--- config.mk ---
export PLATFORM = asap7
export DESIGN_NAME = vga_timing_gen
export DESIGN_NICKNAME = d
export VERILOG_FILES = /design/src/rtl/vga_timing_gen.sv
export SDC_FILE = /design/constraint.sdc
export NUM_CORES = 1
export LEC_CHECK = 0
export BUFFER_PORTS_ARGS = -buffer_cell BUFx2_ASAP7_75t_R
export CAP_MARGIN = 15
export CORE_MARGIN = 2.5
export CORE_UTILIZATION = 50
export CORNER = TC
export CTS_CLUSTER_SIZE = 28
export DETAILED_ROUTE_END_ITERATION = 10
export PLACE_DENSITY = 0.72
export SYNTH_ARGS = -nofsm -noshare
export SYNTH_HDL_FRONTEND = slang
export SYNTH_SLANG_ARGS = --single-unit
--- constraint.sdc ---
# times in ps, capacitances in fF
create_clock -name clk -period 635 [get_ports clk]
set_clock_uncertainty 20 [all_clocks]
set_input_delay 0 -clock clk [delete_from_list [all_inputs] [get_ports clk]]
set_output_delay 0 -clock clk [all_outputs]
set_load 2 [all_outputs]
--- src/rtl/vga_timing_gen.sv ---
// Programmable VGA raster timing generator: counters, syncs, active qualifiers, line/frame strobes.
// Optional frame counter enabled by defining VGA_TIMING_FRAME_CNT_EN.
module vga_timing_gen #(
  parameter int unsigned H_ACTIVE = 800,
  parameter int unsigned H_FP     = 40,
  parameter int unsigned H_SYNC   = 128,
  parameter int unsigned H_BP     = 88,
  parameter int unsigned V_ACTIVE = 600,
  parameter int unsigned V_FP     = 1,
  parameter int unsigned V_SYNC   = 4,
  parameter int unsigned V_BP     = 23,
  parameter bit          HS_POL   = 1'b1,
  parameter bit          VS_POL   = 1'b1
) (
  input  logic        clk,
  input  logic        reset_n,
  input  logic        en,
  input  logic        pix_ce,
  output logic [10:0] pixel_x,
  output logic [9:0]  pixel_y,
  output logic        h_active,
  output logic        v_active,
  output logic        hsync,
  output logic        vsync,
  output logic        line_start,
  output logic        frame_start,
  output logic [7:0]  frame_cnt
);

  localparam int unsigned H_TOTAL = H_ACTIVE + H_FP + H_SYNC + H_BP;
  localparam int unsigned V_TOTAL = V_ACTIVE + V_FP + V_SYNC + V_BP;

  if (H_TOTAL > 2048) begin : g_h_total_chk
    $error("vga_timing_gen: H_TOTAL %0d exceeds 2048", H_TOTAL);
  end
  if (V_TOTAL > 1024) begin : g_v_total_chk
    $error("vga_timing_gen: V_TOTAL %0d exceeds 1024", V_TOTAL);
  end

  // Decode bounds are one bit wider than the counters so a range ending at 2048/1024 still fits.
  localparam logic [10:0] H_LAST     = 11'(H_TOTAL - 1);
  localparam logic [9:0]  V_LAST     = 10'(V_TOTAL - 1);
  localparam logic [11:0] H_ACT_END  = 12'(H_ACTIVE);
  localparam logic [11:0] HS_START   = 12'(H_ACTIVE + H_FP);
  localparam logic [11:0] HS_END     = 12'(H_ACTIVE + H_FP + H_SYNC);
  localparam logic [10:0] V_ACT_END  = 11'(V_ACTIVE);
  localparam logic [10:0] VS_START   = 11'(V_ACTIVE + V_FP);
  localparam logic [10:0] VS_END     = 11'(V_ACTIVE + V_FP + V_SYNC);

  typedef enum logic {S_IDLE, S_RUN} state_t;
  state_t state;

  logic        x_wrap;
  logic        y_wrap;
  logic [10:0] ld_x;
  logic [9:0]  ld_y;

  // Position to be loaded on the next advancing edge; entry from IDLE always starts at (0,0).
  always_comb begin
    x_wrap = (pixel_x == H_LAST);
    y_wrap = (pixel_y == V_LAST);
    ld_x   = '0;
    ld_y   = '0;
    if (state == S_RUN) begin
      ld_x = x_wrap ? '0 : pixel_x + 11'd1;
      if (x_wrap)
        ld_y = y_wrap ? '0 : pixel_y + 10'd1;
      else
        ld_y = pixel_y;
    end
  end

  always_ff @(posedge clk or negedge reset_n) begin
    if (!reset_n) begin
      state       <= S_IDLE;
      pixel_x     <= '0;
      pixel_y     <= '0;
      h_active    <= 1'b0;
      v_active    <= 1'b0;
      hsync       <= ~HS_POL;
      vsync       <= ~VS_POL;
      line_start  <= 1'b0;
      frame_start <= 1'b0;
    end else if (!en) begin
      state       <= S_IDLE;
      pixel_x     <= '0;
      pixel_y     <= '0;
      h_active    <= 1'b0;
      v_active    <= 1'b0;
      hsync       <= ~HS_POL;
      vsync       <= ~VS_POL;
      line_start  <= 1'b0;
      frame_start <= 1'b0;
    end else if (!pix_ce) begin
      line_start  <= 1'b0;
      frame_start <= 1'b0;
    end else begin
      state       <= S_RUN;
      pixel_x     <= ld_x;
      pixel_y     <= ld_y;
      h_active    <= ({1'b0, ld_x} < H_ACT_END);
      v_active    <= ({1'b0, ld_y} < V_ACT_END);
      hsync       <= (({1'b0, ld_x} >= HS_START) && ({1'b0, ld_x} < HS_END)) ? HS_POL : ~HS_POL;
      vsync       <= (({1'b0, ld_y} >= VS_START) && ({1'b0, ld_y} < VS_END)) ? VS_POL : ~VS_POL;
      line_start  <= (ld_x == '0);
      frame_start <= (ld_x == '0) && (ld_y == '0);
    end
  end

`ifdef VGA_TIMING_FRAME_CNT_EN
  always_ff @(posedge clk or negedge reset_n) begin
    if (!reset_n)
      frame_cnt <= '0;
    else if (!en)
      frame_cnt <= '0;
    else if (pix_ce && (state == S_RUN) && x_wrap && y_wrap)
      frame_cnt <= frame_cnt + 8'd1;
  end
`else
  assign frame_cnt = '0;
`endif

endmodule

### After elaboration in Yosys (flattened, before gate mapping)

Index checks and enable logic that the tools add are counted.

| operators by class | value |
|---|---|
| $add $sub $neg | 2 |
| order comparisons | 6 |
| equality and inequality tests | 3 |
| muxes and demuxes | 25 |
| reductions and logical operators | 5 |

Operators by type and width:

| operator | count |
|---|---|
| two-way mux 10 bit | 5 |
| two-way mux 11 bit | 4 |
| less-than comparator 11 x 10 -> 1 bit (second input constant) | 2 |
| less-than comparator 10 bit (second input constant) | 2 |
| two-way mux 1 bit | 16 |
| adder 11 x 1 -> 11 bit (second input constant) | 1 |
| equality test 11 bit (second input constant) | 1 |
| >= comparator 11 x 10 -> 1 bit (second input constant) | 1 |
| logical NOT 11 bit | 1 |
| adder 10 x 1 -> 10 bit (second input constant) | 1 |
| equality test 10 bit (second input constant) | 1 |
| >= comparator 10 bit (second input constant) | 1 |
| logical NOT 10 bit | 1 |
| logical AND 1 bit | 3 |
| != test 2 x 1 -> 1 bit (second input constant) | 1 |

| storage, ports and cells | value |
|---|---|
| register bits after elaboration | 28 |
| input port bits | 4 |
| output and inout port bits | 35 |

### Logic depth before layout (Yosys ltp)

Gate-level depths: netlist of run 1.

| logic depth | value |
|---|---|
| word-level depth | 9 |
| depth in mapped cells | 9 |

### Least setup slack after synthesis of run 1

Ideal clock, no wire load.

| timing | value |
|---|---|
| kind | reg2reg |
| from | reg pixel_x[4] |
| to | reg frame_start |
| library setup time | 22.0 ps |
| data arrival time | 343.3 ps |
| required time | 593.0 ps |
| slack | 249.6 ps |
| cell stages (with the launch flop) | 9 |
| buffers on the path | 2 |
| clock period less this slack | 385.4 ps |
| cell sequence | DFFASRHQNx1 > BUFx6f > OR5x1 > OR5x1 > BUFx3 > OR5x1 > OAI21x1 > AO31x2 > AND5x2 |

| between the ends | value |
|---|---|
| word-level cells in the longest chain between the ends | 7 |
| elaborated cells on any way between the ends | 11 |
| classes of those cells | add/sub (1); eq/ne (1); mux (6); reduce/logical (3) |

RTL lines:

| element | RTL line | source |
|---|---|---|
| start: declaration | 19 | `output logic [10:0] pixel_x,` |
| start signal: assignment | 99 | `pixel_x <= ld_x;` |
| adder 11 x 1 -> 11 bit / equality test 11 bit (equally long branches) | 65, 60 |  |
| two-way mux 11 bit / two-way mux 10 bit (equally long branches) | 65, 66 |  |
| two-way mux 11 bit / two-way mux 10 bit (equally long branches) | 64 | `if (state == S_RUN) begin` |
| logical NOT 11 bit / logical NOT 10 bit (equally long branches) | 106 | `frame_start <= (ld_x == '0) && (ld_y == '0);` |
| logical AND 1 bit (*) | 106 |  |
| two-way mux 1 bit (*) | 94 | `end else if (!pix_ce) begin` |
| two-way mux 1 bit (*) | 84 | `end else if (!en) begin` |
| end signal: assignment | 106 |  |
| end: declaration | 26 | `output logic frame_start,` |

Mark *: on every way between the ends. The rest lies on a longest branch, timed or not.
A chain may end at the register's enable or synchronous reset.

### Worst setup path in the final report of run 1

Same ends and word-level chain as after synthesis.

==> flow_summary.ini, run 1 <==
[status]
status = complete, no violations

[power]
p_leak_nw = 27.12
pwr_density_cell_mw_per_mm2 = 1860
irDropWorstVdd_mv = 0.6999

[placed_design]
dp_cells = 342
io_buffers = 30
place_hpwl_um = 531.9
gp_congestion = 0.5664
preCtsSetupSlack_ps = 199.5

[critical_path]
criticalPathCategory = reg -> reg
arrival_ps = 461
cp.required_ps = 650
crit_path_max_fanout = 14
r2r_cells = 6
setup.worst_path.start_class = register
end_kind = register

[final_layout]
drive_gt1_share_pct = 29.70
fin_util_pct = 59.97
antenna_cells = 0
fin_cells = 359
synthToLayoutAreaGrowth_pct = 15.31
final_nets = 309
layout_common_cells = BUFx2 (47), INVx1 (32), DFFASRHQNx1 (28), TIEHIx1 (28)
final_common_cell = BUFx2

[floorplanning]
initial_utilization_pct = 52.01
num_io_pins = 39
die_area_um2 = 164.3
die_w_um = 12.82
core_area_um2 = 58.79
die_height_um = 12.82
rows = 28

[timing]
drv_slew = 0
fmax_mhz = 2247
relSlewSlack_pct = 61.09
tns_ps = 0
setup_viol = 0
setup_slack_ps = 189.9
worstMarginPinSlew_ps = 124.5
finalCritPeriodShare_pct = 70.09
hold_viol = 0
layout_min_cycle_time_ps = 445.1
rsz0062_at_grt = false
whs_ps = 2.245

[yosys]
seq_area_frac_synth_pct = 34.72
synth_cells = 245
synth_seq_cells = 28
synth_top_area_share_pct = 34.72
postSynthAreaPerCell_um2 = 0.1248
async_flop_share_pct = 100.0
syn_area_um2 = 30.57
yosysWarnings = 1
synthTopCellsByArea = DFFASRHQNx1 (35%), OA21x2 (6.0%), AO21x1 (5.2%)
synth_cell_types = 30
synth_top_area_cell = DFFASRHQNx1
ys.flop_type = DFFASRHQNx1

[routing]
drt_iter0_drc = 102
wl_m4_um = 101
m3_wirelength_um = 325
drtAntennaViolNets = 0
drc = 0
drt-pass1-iter-count = 3
vias = 2420
wire_per_inst_um = 1.955
drt_wl_total_um = 702
m2Wirelength_um = 247
drt-vias-per-instance = 6.741

[global_routing]
grt_overflow = 0
grt_max_degree = 29
grt_pass1_wl_um = 1100
grt_pass1_vias = 2119
grt.total_usage_pct = 5.112

[clocking]
postCtsSetupBuffers = 0
clkLatencyLatePin_ps = 52
cts-root-buf = BUFx2
cts_buffer_depth = 2
cts_hold_buf = 14
cts_made_buffers = 3
cts_resized = 0
cts.clk_slew.worst_paths_ps = 46
h-tree-depth = 1
cts_tree = done
clock_sinks = 28

[min_path]
hp-class = in -> async

[flow_run]
drv_cap = 0
[report_power, final]
part | switching (mW) | internal [mW]
registers | 0.00129 | 0.0304
clock network | 0.0150 | 0.00498
logic | 0.00875 | 0.00510
[synthesized netlist by cell type (5+ instances only)]
cell	number
AND2x2	11
AND3x1	12
AND4x1	5
AO21x1	18
AO32x1	8
AOI21x1	5
BUFx2	18
DFFASRHQNx1	28
INVx1	32
NAND2x1	8
NOR2x1	13
OA21x2	18
OAI21x1	10
OR2x2	6
OR3x1	14
OR4x1	7
OR5x1	7
[cell families after synthesis]
kind of cell / count (synthesis) / share of synthesized area, %
xor gates and xnor gates: 3 / 1.574
and+or+nand+nor: 91 / 29.47
buffers and inverters: 55 / 10.68
other: 2 / 0.2861
AOI/OAI and AO/OA: 66 / 23.27
DFF: 28 / 34.72
[critical path, cell delays in order, from the launching register on]
cell         delay, ps
DFFASRHQNx1         93
OR5x1               76
OR5x1               95
OR5x1               65
OAI21x1             12
AO31x2              23
AND5x2              40
[cell type report]
class / count / area [um^2]
Fill cell: 356 / 23.53
Multi-Input combinational cell: 160 / 16.61
Sequential cell: 28 / 10.61
Timing Repair Buffer: 44 / 3.208
Tap cell: 56 / 1.633
Tie cell: 36 / 1.575
Inverter: 32 / 1.400
Clock buffer: 3 / 0.2187
[routing by layer]
metal | track usage, % | share of wire, % | vias up
M7 | 0 | 0 | -
M6 | 0 | 0 | 0
M5 | 1.479 | 3.8 | 0
M4 | 2.541 | 14 | 26
M3 | 9.482 | 46 | 143
M2 | 11.42 | 35 | 1320
M1 | - | - | 931
[registers in the layout, indices dropped and copies added, names as in the netlist]
signal / count
pixel_x: 11
v_active: 1
line_start: 1
pixel_y: 10
vsync: 1
hsync: 1
h_active: 1
state: 1
frame_start: 1
[per-stage QoR]
step                instance area [um^2]  total power, mW
finish                             35.25          0.06556
CTS                                35.25          0.06611
detailed placement                 34.02          0.04534
floorplan                          32.06          0.04305
global route                       35.25          0.06858
global placement                   34.02          0.04528
[final timing paths]
path,start,to,slack [ps]
min in group clk,pix_ce,pixel_y[7]$_DFFE_PN0P_,12
worst max-delay path,pixel_x[4]$_DFFE_PN0P_,frame_start$_DFF_PN0_,190
worst min register to register,v_active$_DFFE_PN0P_,v_active$_DFFE_PN0P_,35
max in group asynchronous,reset_n,pixel_y[9]$_DFFE_PN0P_,561
worst min-delay path,reset_n,pixel_x[7]$_DFFE_PN0P_,2
worst max register to register,pixel_x[4]$_DFFE_PN0P_,frame_start$_DFF_PN0_,190
Power figures use the tool's default switching activity.
==> run 2: changes to the inputs <==
- PLACE_DENSITY: 0.72 -> 0.75
- clock period: 635 -> 360 ps (I/O delays scaled with it)
==> flow_summary.ini, run 2 (synthesis gave the netlist of run 1 again) <==
[critical_path]
end_kind = register
path_cells = OR5x2, OR5x1, BUFx6f, OR3x1, AND3x1, OA21x2, OAI22x1
slowest_delay_ps = 73
r2r_cells = 7
rr_startpoint = pixel_x[2]$_DFFE_PN0P_
cp.required_ps = 375
criticalPathCategory = reg -> reg
setup.worst_path.start_class = register
arrival_ps = 371
timing.rr.end = v_active$_DFFE_PN0P_
crit_path_top_delay_cell = OR5x2
startpoint = pixel_x[2]$_DFFE_PN0P_
crit_path_max_fanout = 7
critPathCapture = v_active$_DFFE_PN0P_
r2r_slack_ps = 4

[placed_design]
gp_congestion = 0.5591
io_buffers = 30
place_hpwl_um = 582.9

[routing]
wl_m4_um = 105
wire_per_inst_um = 1.944
drt_iter0_drc = 63
m2Wirelength_um = 268
drc = 0
vias = 2651
drt-vias-per-instance = 6.780
drt_wl_total_um = 760
drtAntennaViolNets = 0
m3_wirelength_um = 363
drt-pass1-iter-count = 4
top_layer = M5

[floorplanning]
initial_utilization_pct = 52.01
num_io_pins = 39
core_area_um2 = 58.79
rows = 28
die_height_um = 12.82
die_area_um2 = 164.3
die_w_um = 12.82

[final_layout]
drive_gt1_share_pct = 37.01
largest_reg_flops = 11
final_common_cell = BUFx2
regMostFlops = pixel_x
antenna_cells = 0
fin_util_pct = 65.18
largestRegisters = pixel_x (11), pixel_y (10)
final_nets = 340
synthToLayoutAreaGrowth_pct = 25.32
layout_common_cells = BUFx2 (46), INVx1 (32), BUFx3 (29)

[status]
status = finished, violations left
violations = hold timing

[timing]
hold_viol = 5
rsz0062_at_grt = true
layout_min_cycle_time_ps = 356.2
tns_ps = 0
relSlewSlack_pct = 59.83
whs_ps = -2.937
worstMarginPinSlew_ps = 128.5
setup_viol = 0
finalCritPeriodShare_pct = 98.93
drv_slew = 0
fmax_mhz = 2808

[power]
pwr_density_cell_mw_per_mm2 = 3157
irDropWorstVdd_mv = 1.313
p_leak_nw = 34.47

[global_routing]
grt_pass1_vias = 2309
grt_pass1_wl_um = 1186
grt_max_degree = 29
grt_overflow = 0
grt.total_usage_pct = 5.468

[clocking]
cts_made_buffers = 3
cts_buffer_depth = 2
cts-root-buf = BUFx2
cts.clk_slew.worst_paths_ps = 50
clkLatencyLatePin_ps = 56
clock_sinks = 28
h-tree-depth = 1
cts_tree = done

[flow_run]
drv_cap = 0

[min_path]
hp-class = in -> async
==> run 2: cell types whose count changed in the layout (fill, tap and decap cells not counted) <==
cell | before | now
BUFx6f | 0 | 3
INVx3 | 0 | 1
BUFx2 | 47 | 46
BUFx3 | 0 | 29
OR3x1 | 14 | 13
OR5x1 | 7 | 6
AND2x2 | 11 | 10
OR3x2 | 0 | 1
AND2x4 | 0 | 1
OR5x2 | 0 | 1
==> run 2: cell type report <==
type                            instances  area, um^2
Clock inverter                          1     0.07290
Timing Repair Buffer                   75       6.109
Sequential cell                        28       10.61
Clock buffer                            3      0.2187
Multi-Input combinational cell        160       16.69
Tie cell                               36       1.575
Inverter                               32       1.400
Tap cell                               56       1.633
Fill cell                             323       20.47
==> run 2: timing repair <==
| action | 4_1_cts | 5_1_grt |
|---|---|---|
| endpoints found under the hold margin | 43 | 0 |
| setup buffers | 3 | 6 |
| hold buffers | 13 | 0 |
| endpoints found under the setup margin | 3 | 7 |
| pin swaps | 2 | 14 |
| resized for setup | 0 | 6 |
==> run 2: worst min-delay path by stage <==
stage | from | end | slack (ps) | cells after the start
after global routing | pix_ce | pixel_x[9]$_DFFE_PN0P_ | 3 | 6
after global placement | reset_n | pixel_x[1]$_DFFE_PN0P_ | 5 | 1
after floorplan | reset_n | frame_start$_DFF_PN0_ | -41 | 0
final | reset_n | pixel_x[1]$_DFFE_PN0P_ | -3 | 5
after CTS | reset_n | pixel_x[1]$_DFFE_PN0P_ | 0.5 | 5
after detailed placement | reset_n | pixel_x[1]$_DFFE_PN0P_ | 6 | 1
==> run 2: per-stage QoR <==
stage,std cells,power [mW],worst slack (ps),hold slack [ps],area (um^2)
CTS,386,0.1208,-0.2979,0.4983,37.73
finish,391,0.1210,3.844,-2.937,38.32
global placement,366,0.08111,9.082,4.706,36.23
floorplan,279,0.07609,-19.47,-41.16,32.24
detailed placement,366,0.08123,3.019,5.573,36.23
global route,391,0.1260,-2.466,2.625,38.32
==> run 2: layer usage <==
metal / up-vias / GRT usage [%]
M7: - / 0
M6: 0 / 0
M5: 0 / 1.159
M4: 22 / 2.129
M3: 201 / 10.76
M2: 1434 / 12.38
M1: 994 / -
==> run 2: worst max-delay path, delay by kind of cell (launching register included) <==
| kind | cells | cell delay [ps] |
|---|---|---|
| compound gates | 2 | 33 |
| buf+inv | 1 | 25 |
| flops | 1 | 70 |
| simple gates | 4 | 186 |
==> run 2: power breakdown <==
group / internal [mW] / switching [mW] / total (mW) / leakage, nW
Sequential: 0.0536 / 0.00124 / 0.0549 / 4.04
Combinational: 0.0100 / 0.0167 / 0.0268 / 30.1
Clock: 0.00997 / 0.0294 / 0.0393 / 0.281
==> run 3: changes to the inputs <==
- CORE_ASPECT_RATIO: not set -> 0.6
==> flow_summary.ini, run 3 (synthesis gave the netlist of run 1 again) <==
[final_layout]
final_area_um2 = 37.88
regMostFlops = pixel_x
largestRegisters = pixel_x (11), pixel_y (10)
final_common_cell = BUFx2
synthToLayoutAreaGrowth_pct = 23.89
drive_gt1_share_pct = 36.42
final_nets = 341
largest_reg_flops = 11
layout_common_cells = BUFx2 (45), INVx1 (32), BUFx3 (31)
antenna_cells = 0

[global_routing]
grt_overflow = 0
grt_max_degree = 29
grt_pass1_vias = 2406
grt_pass1_wl_um = 1215
grt.total_usage_pct = 5.472

[routing]
drtAntennaViolNets = 0
vias = 2720
drc = 0
drt_wl_total_um = 772
drt-vias-per-instance = 7.215
wire_per_inst_um = 2.048
drt-pass1-iter-count = 4
drt_iter0_drc = 70

[power]
p_leak_nw = 34.45
pwr_density_cell_mw_per_mm2 = 3076
total_power_uw = 116.5
irDropWorstVdd_mv = 1.883

[floorplanning]
die_height_um = 11.06
die_w_um = 15.10
rows = 21
initial_utilization_pct = 53.69
core_area_um2 = 56.95
num_io_pins = 39
die_area_um2 = 166.9

[critical_path]
worst-path-buf-inv = 1
end_kind = register
path_cells = OR5x1, OR4x1, OR3x1, BUFx3, AND4x1, OA21x2, OAI22x1
cp.required_ps = 375
crit_cells = 7
crit_path_top_delay_cell = DFFASRHQNx1
critical_path.top_delay_family = simple AND/OR/NAND/NOR gates
criticalPathCategory = reg -> reg
arrival_ps = 372
slowest_delay_ps = 70
crit_path_max_fanout = 7
setup.worst_path.start_class = register
r2r_cells = 7

[clocking]
cts_made_buffers = 3
cts-root-buf = BUFx2
h-tree-depth = 1
clock_sinks = 28
cts.clk_slew.worst_paths_ps = 47
cts_tree = done
clkLatencyLatePin_ps = 53
cts_buffer_depth = 2

[placed_design]
preCtsSetupSlack_ps = 5.767
gp_congestion = 0.5764
io_buffers = 30
place_hpwl_um = 599
place_area_um2 = 35.91

[timing]
layout_min_cycle_time_ps = 357.0
rsz0062_at_grt = true
setup_slack_ps = 2.978
fmax_mhz = 2801
relSlewSlack_pct = 61.43
finalCritPeriodShare_pct = 99.17
setup_viol = 0
drv_slew = 0
worstMarginPinSlew_ps = 123.4
hold_viol = 0

[flow_run]
drv_cap = 0

[status]
status = complete, no violations

[min_path]
hp-class = in -> async
run 3: cell types whose count changed in the layout (fill, tap and decap cells not counted), sizes merged:
| cell | change |
|---|---|
| INV | -1 |
| BUF | +1 |
run 3: final timing paths:
check	startpoint	end	slack [ps]
min in group clk	pix_ce	pixel_x[7]$_DFFE_PN0P_	11
worst max register to register	pixel_x[0]$_DFFE_PN0P_	v_active$_DFFE_PN0P_	3
worst min-delay path	reset_n	pixel_y[6]$_DFFE_PN0P_	2
worst min register to register	v_active$_DFFE_PN0P_	v_active$_DFFE_PN0P_	37
max in group asynchronous	reset_n	pixel_x[8]$_DFFE_PN0P_	286
worst max-delay path	pixel_x[0]$_DFFE_PN0P_	v_active$_DFFE_PN0P_	3
run 3: per-layer routing:
layer	GRT usage, %	up-vias	wire, um
M2	13.21	1430	274
M4	3.047	26	144
M7	0	-	0
M1	-	995	-
M5	0.8260	0	18
M6	0	0	0
M3	9.679	269	335
run 3: metrics by stage:
stage / util (%) / setup TNS (ps) / cells / hold slack [ps]
after floorplan: - / -45.83 / 279 / -41.16
after global placement: 63.06 / 0 / 353 / 4.676
after detailed placement: 63.06 / 0 / 353 / 4.969
after CTS: 64.98 / 0 / 368 / 1.703
after global routing: 66.51 / -14.01 / 377 / 6.116
final: 66.51 / 0 / 377 / 1.612
run 3: power breakdown:
| part | internal, mW | total, mW | switching [mW] |
|---|---|---|---|
| registers | 0.0536 | 0.0549 | 0.00126 |
| logic | 0.00974 | 0.0264 | 0.0166 |
| clock network | 0.00878 | 0.0352 | 0.0264 |
run 3: cell type report:
class	instances	area, um^2
fillers	350	19.07
multi-input cells	160	16.66
flip-flops and latches	28	10.61
repair buffers	76	6.182
tie cells	36	1.575
inverters	32	1.400
well taps	42	1.225
clock buffers	3	0.2187
run 3: worst register-to-register path, delay by kind of cell, from the launching register on:
family	cells	stage delay (ps)
AO/OA/AOI/OAI	2	37
buffers and inverters	1	29
flip-flops	1	70
AND/OR/NAND/NOR	4	182
run 3: repair_timing:
| action | 4_1_cts | 5_1_grt |
|---|---|---|
| gates resized for setup | 0 | 3 |
| pin swaps | 2 | 12 |
| setup endpoints to repair | 1 | 4 |
| hold endpoints to repair | 42 | 0 |
| hold buffers | 12 | 0 |
| setup buffers | 0 | 9 |
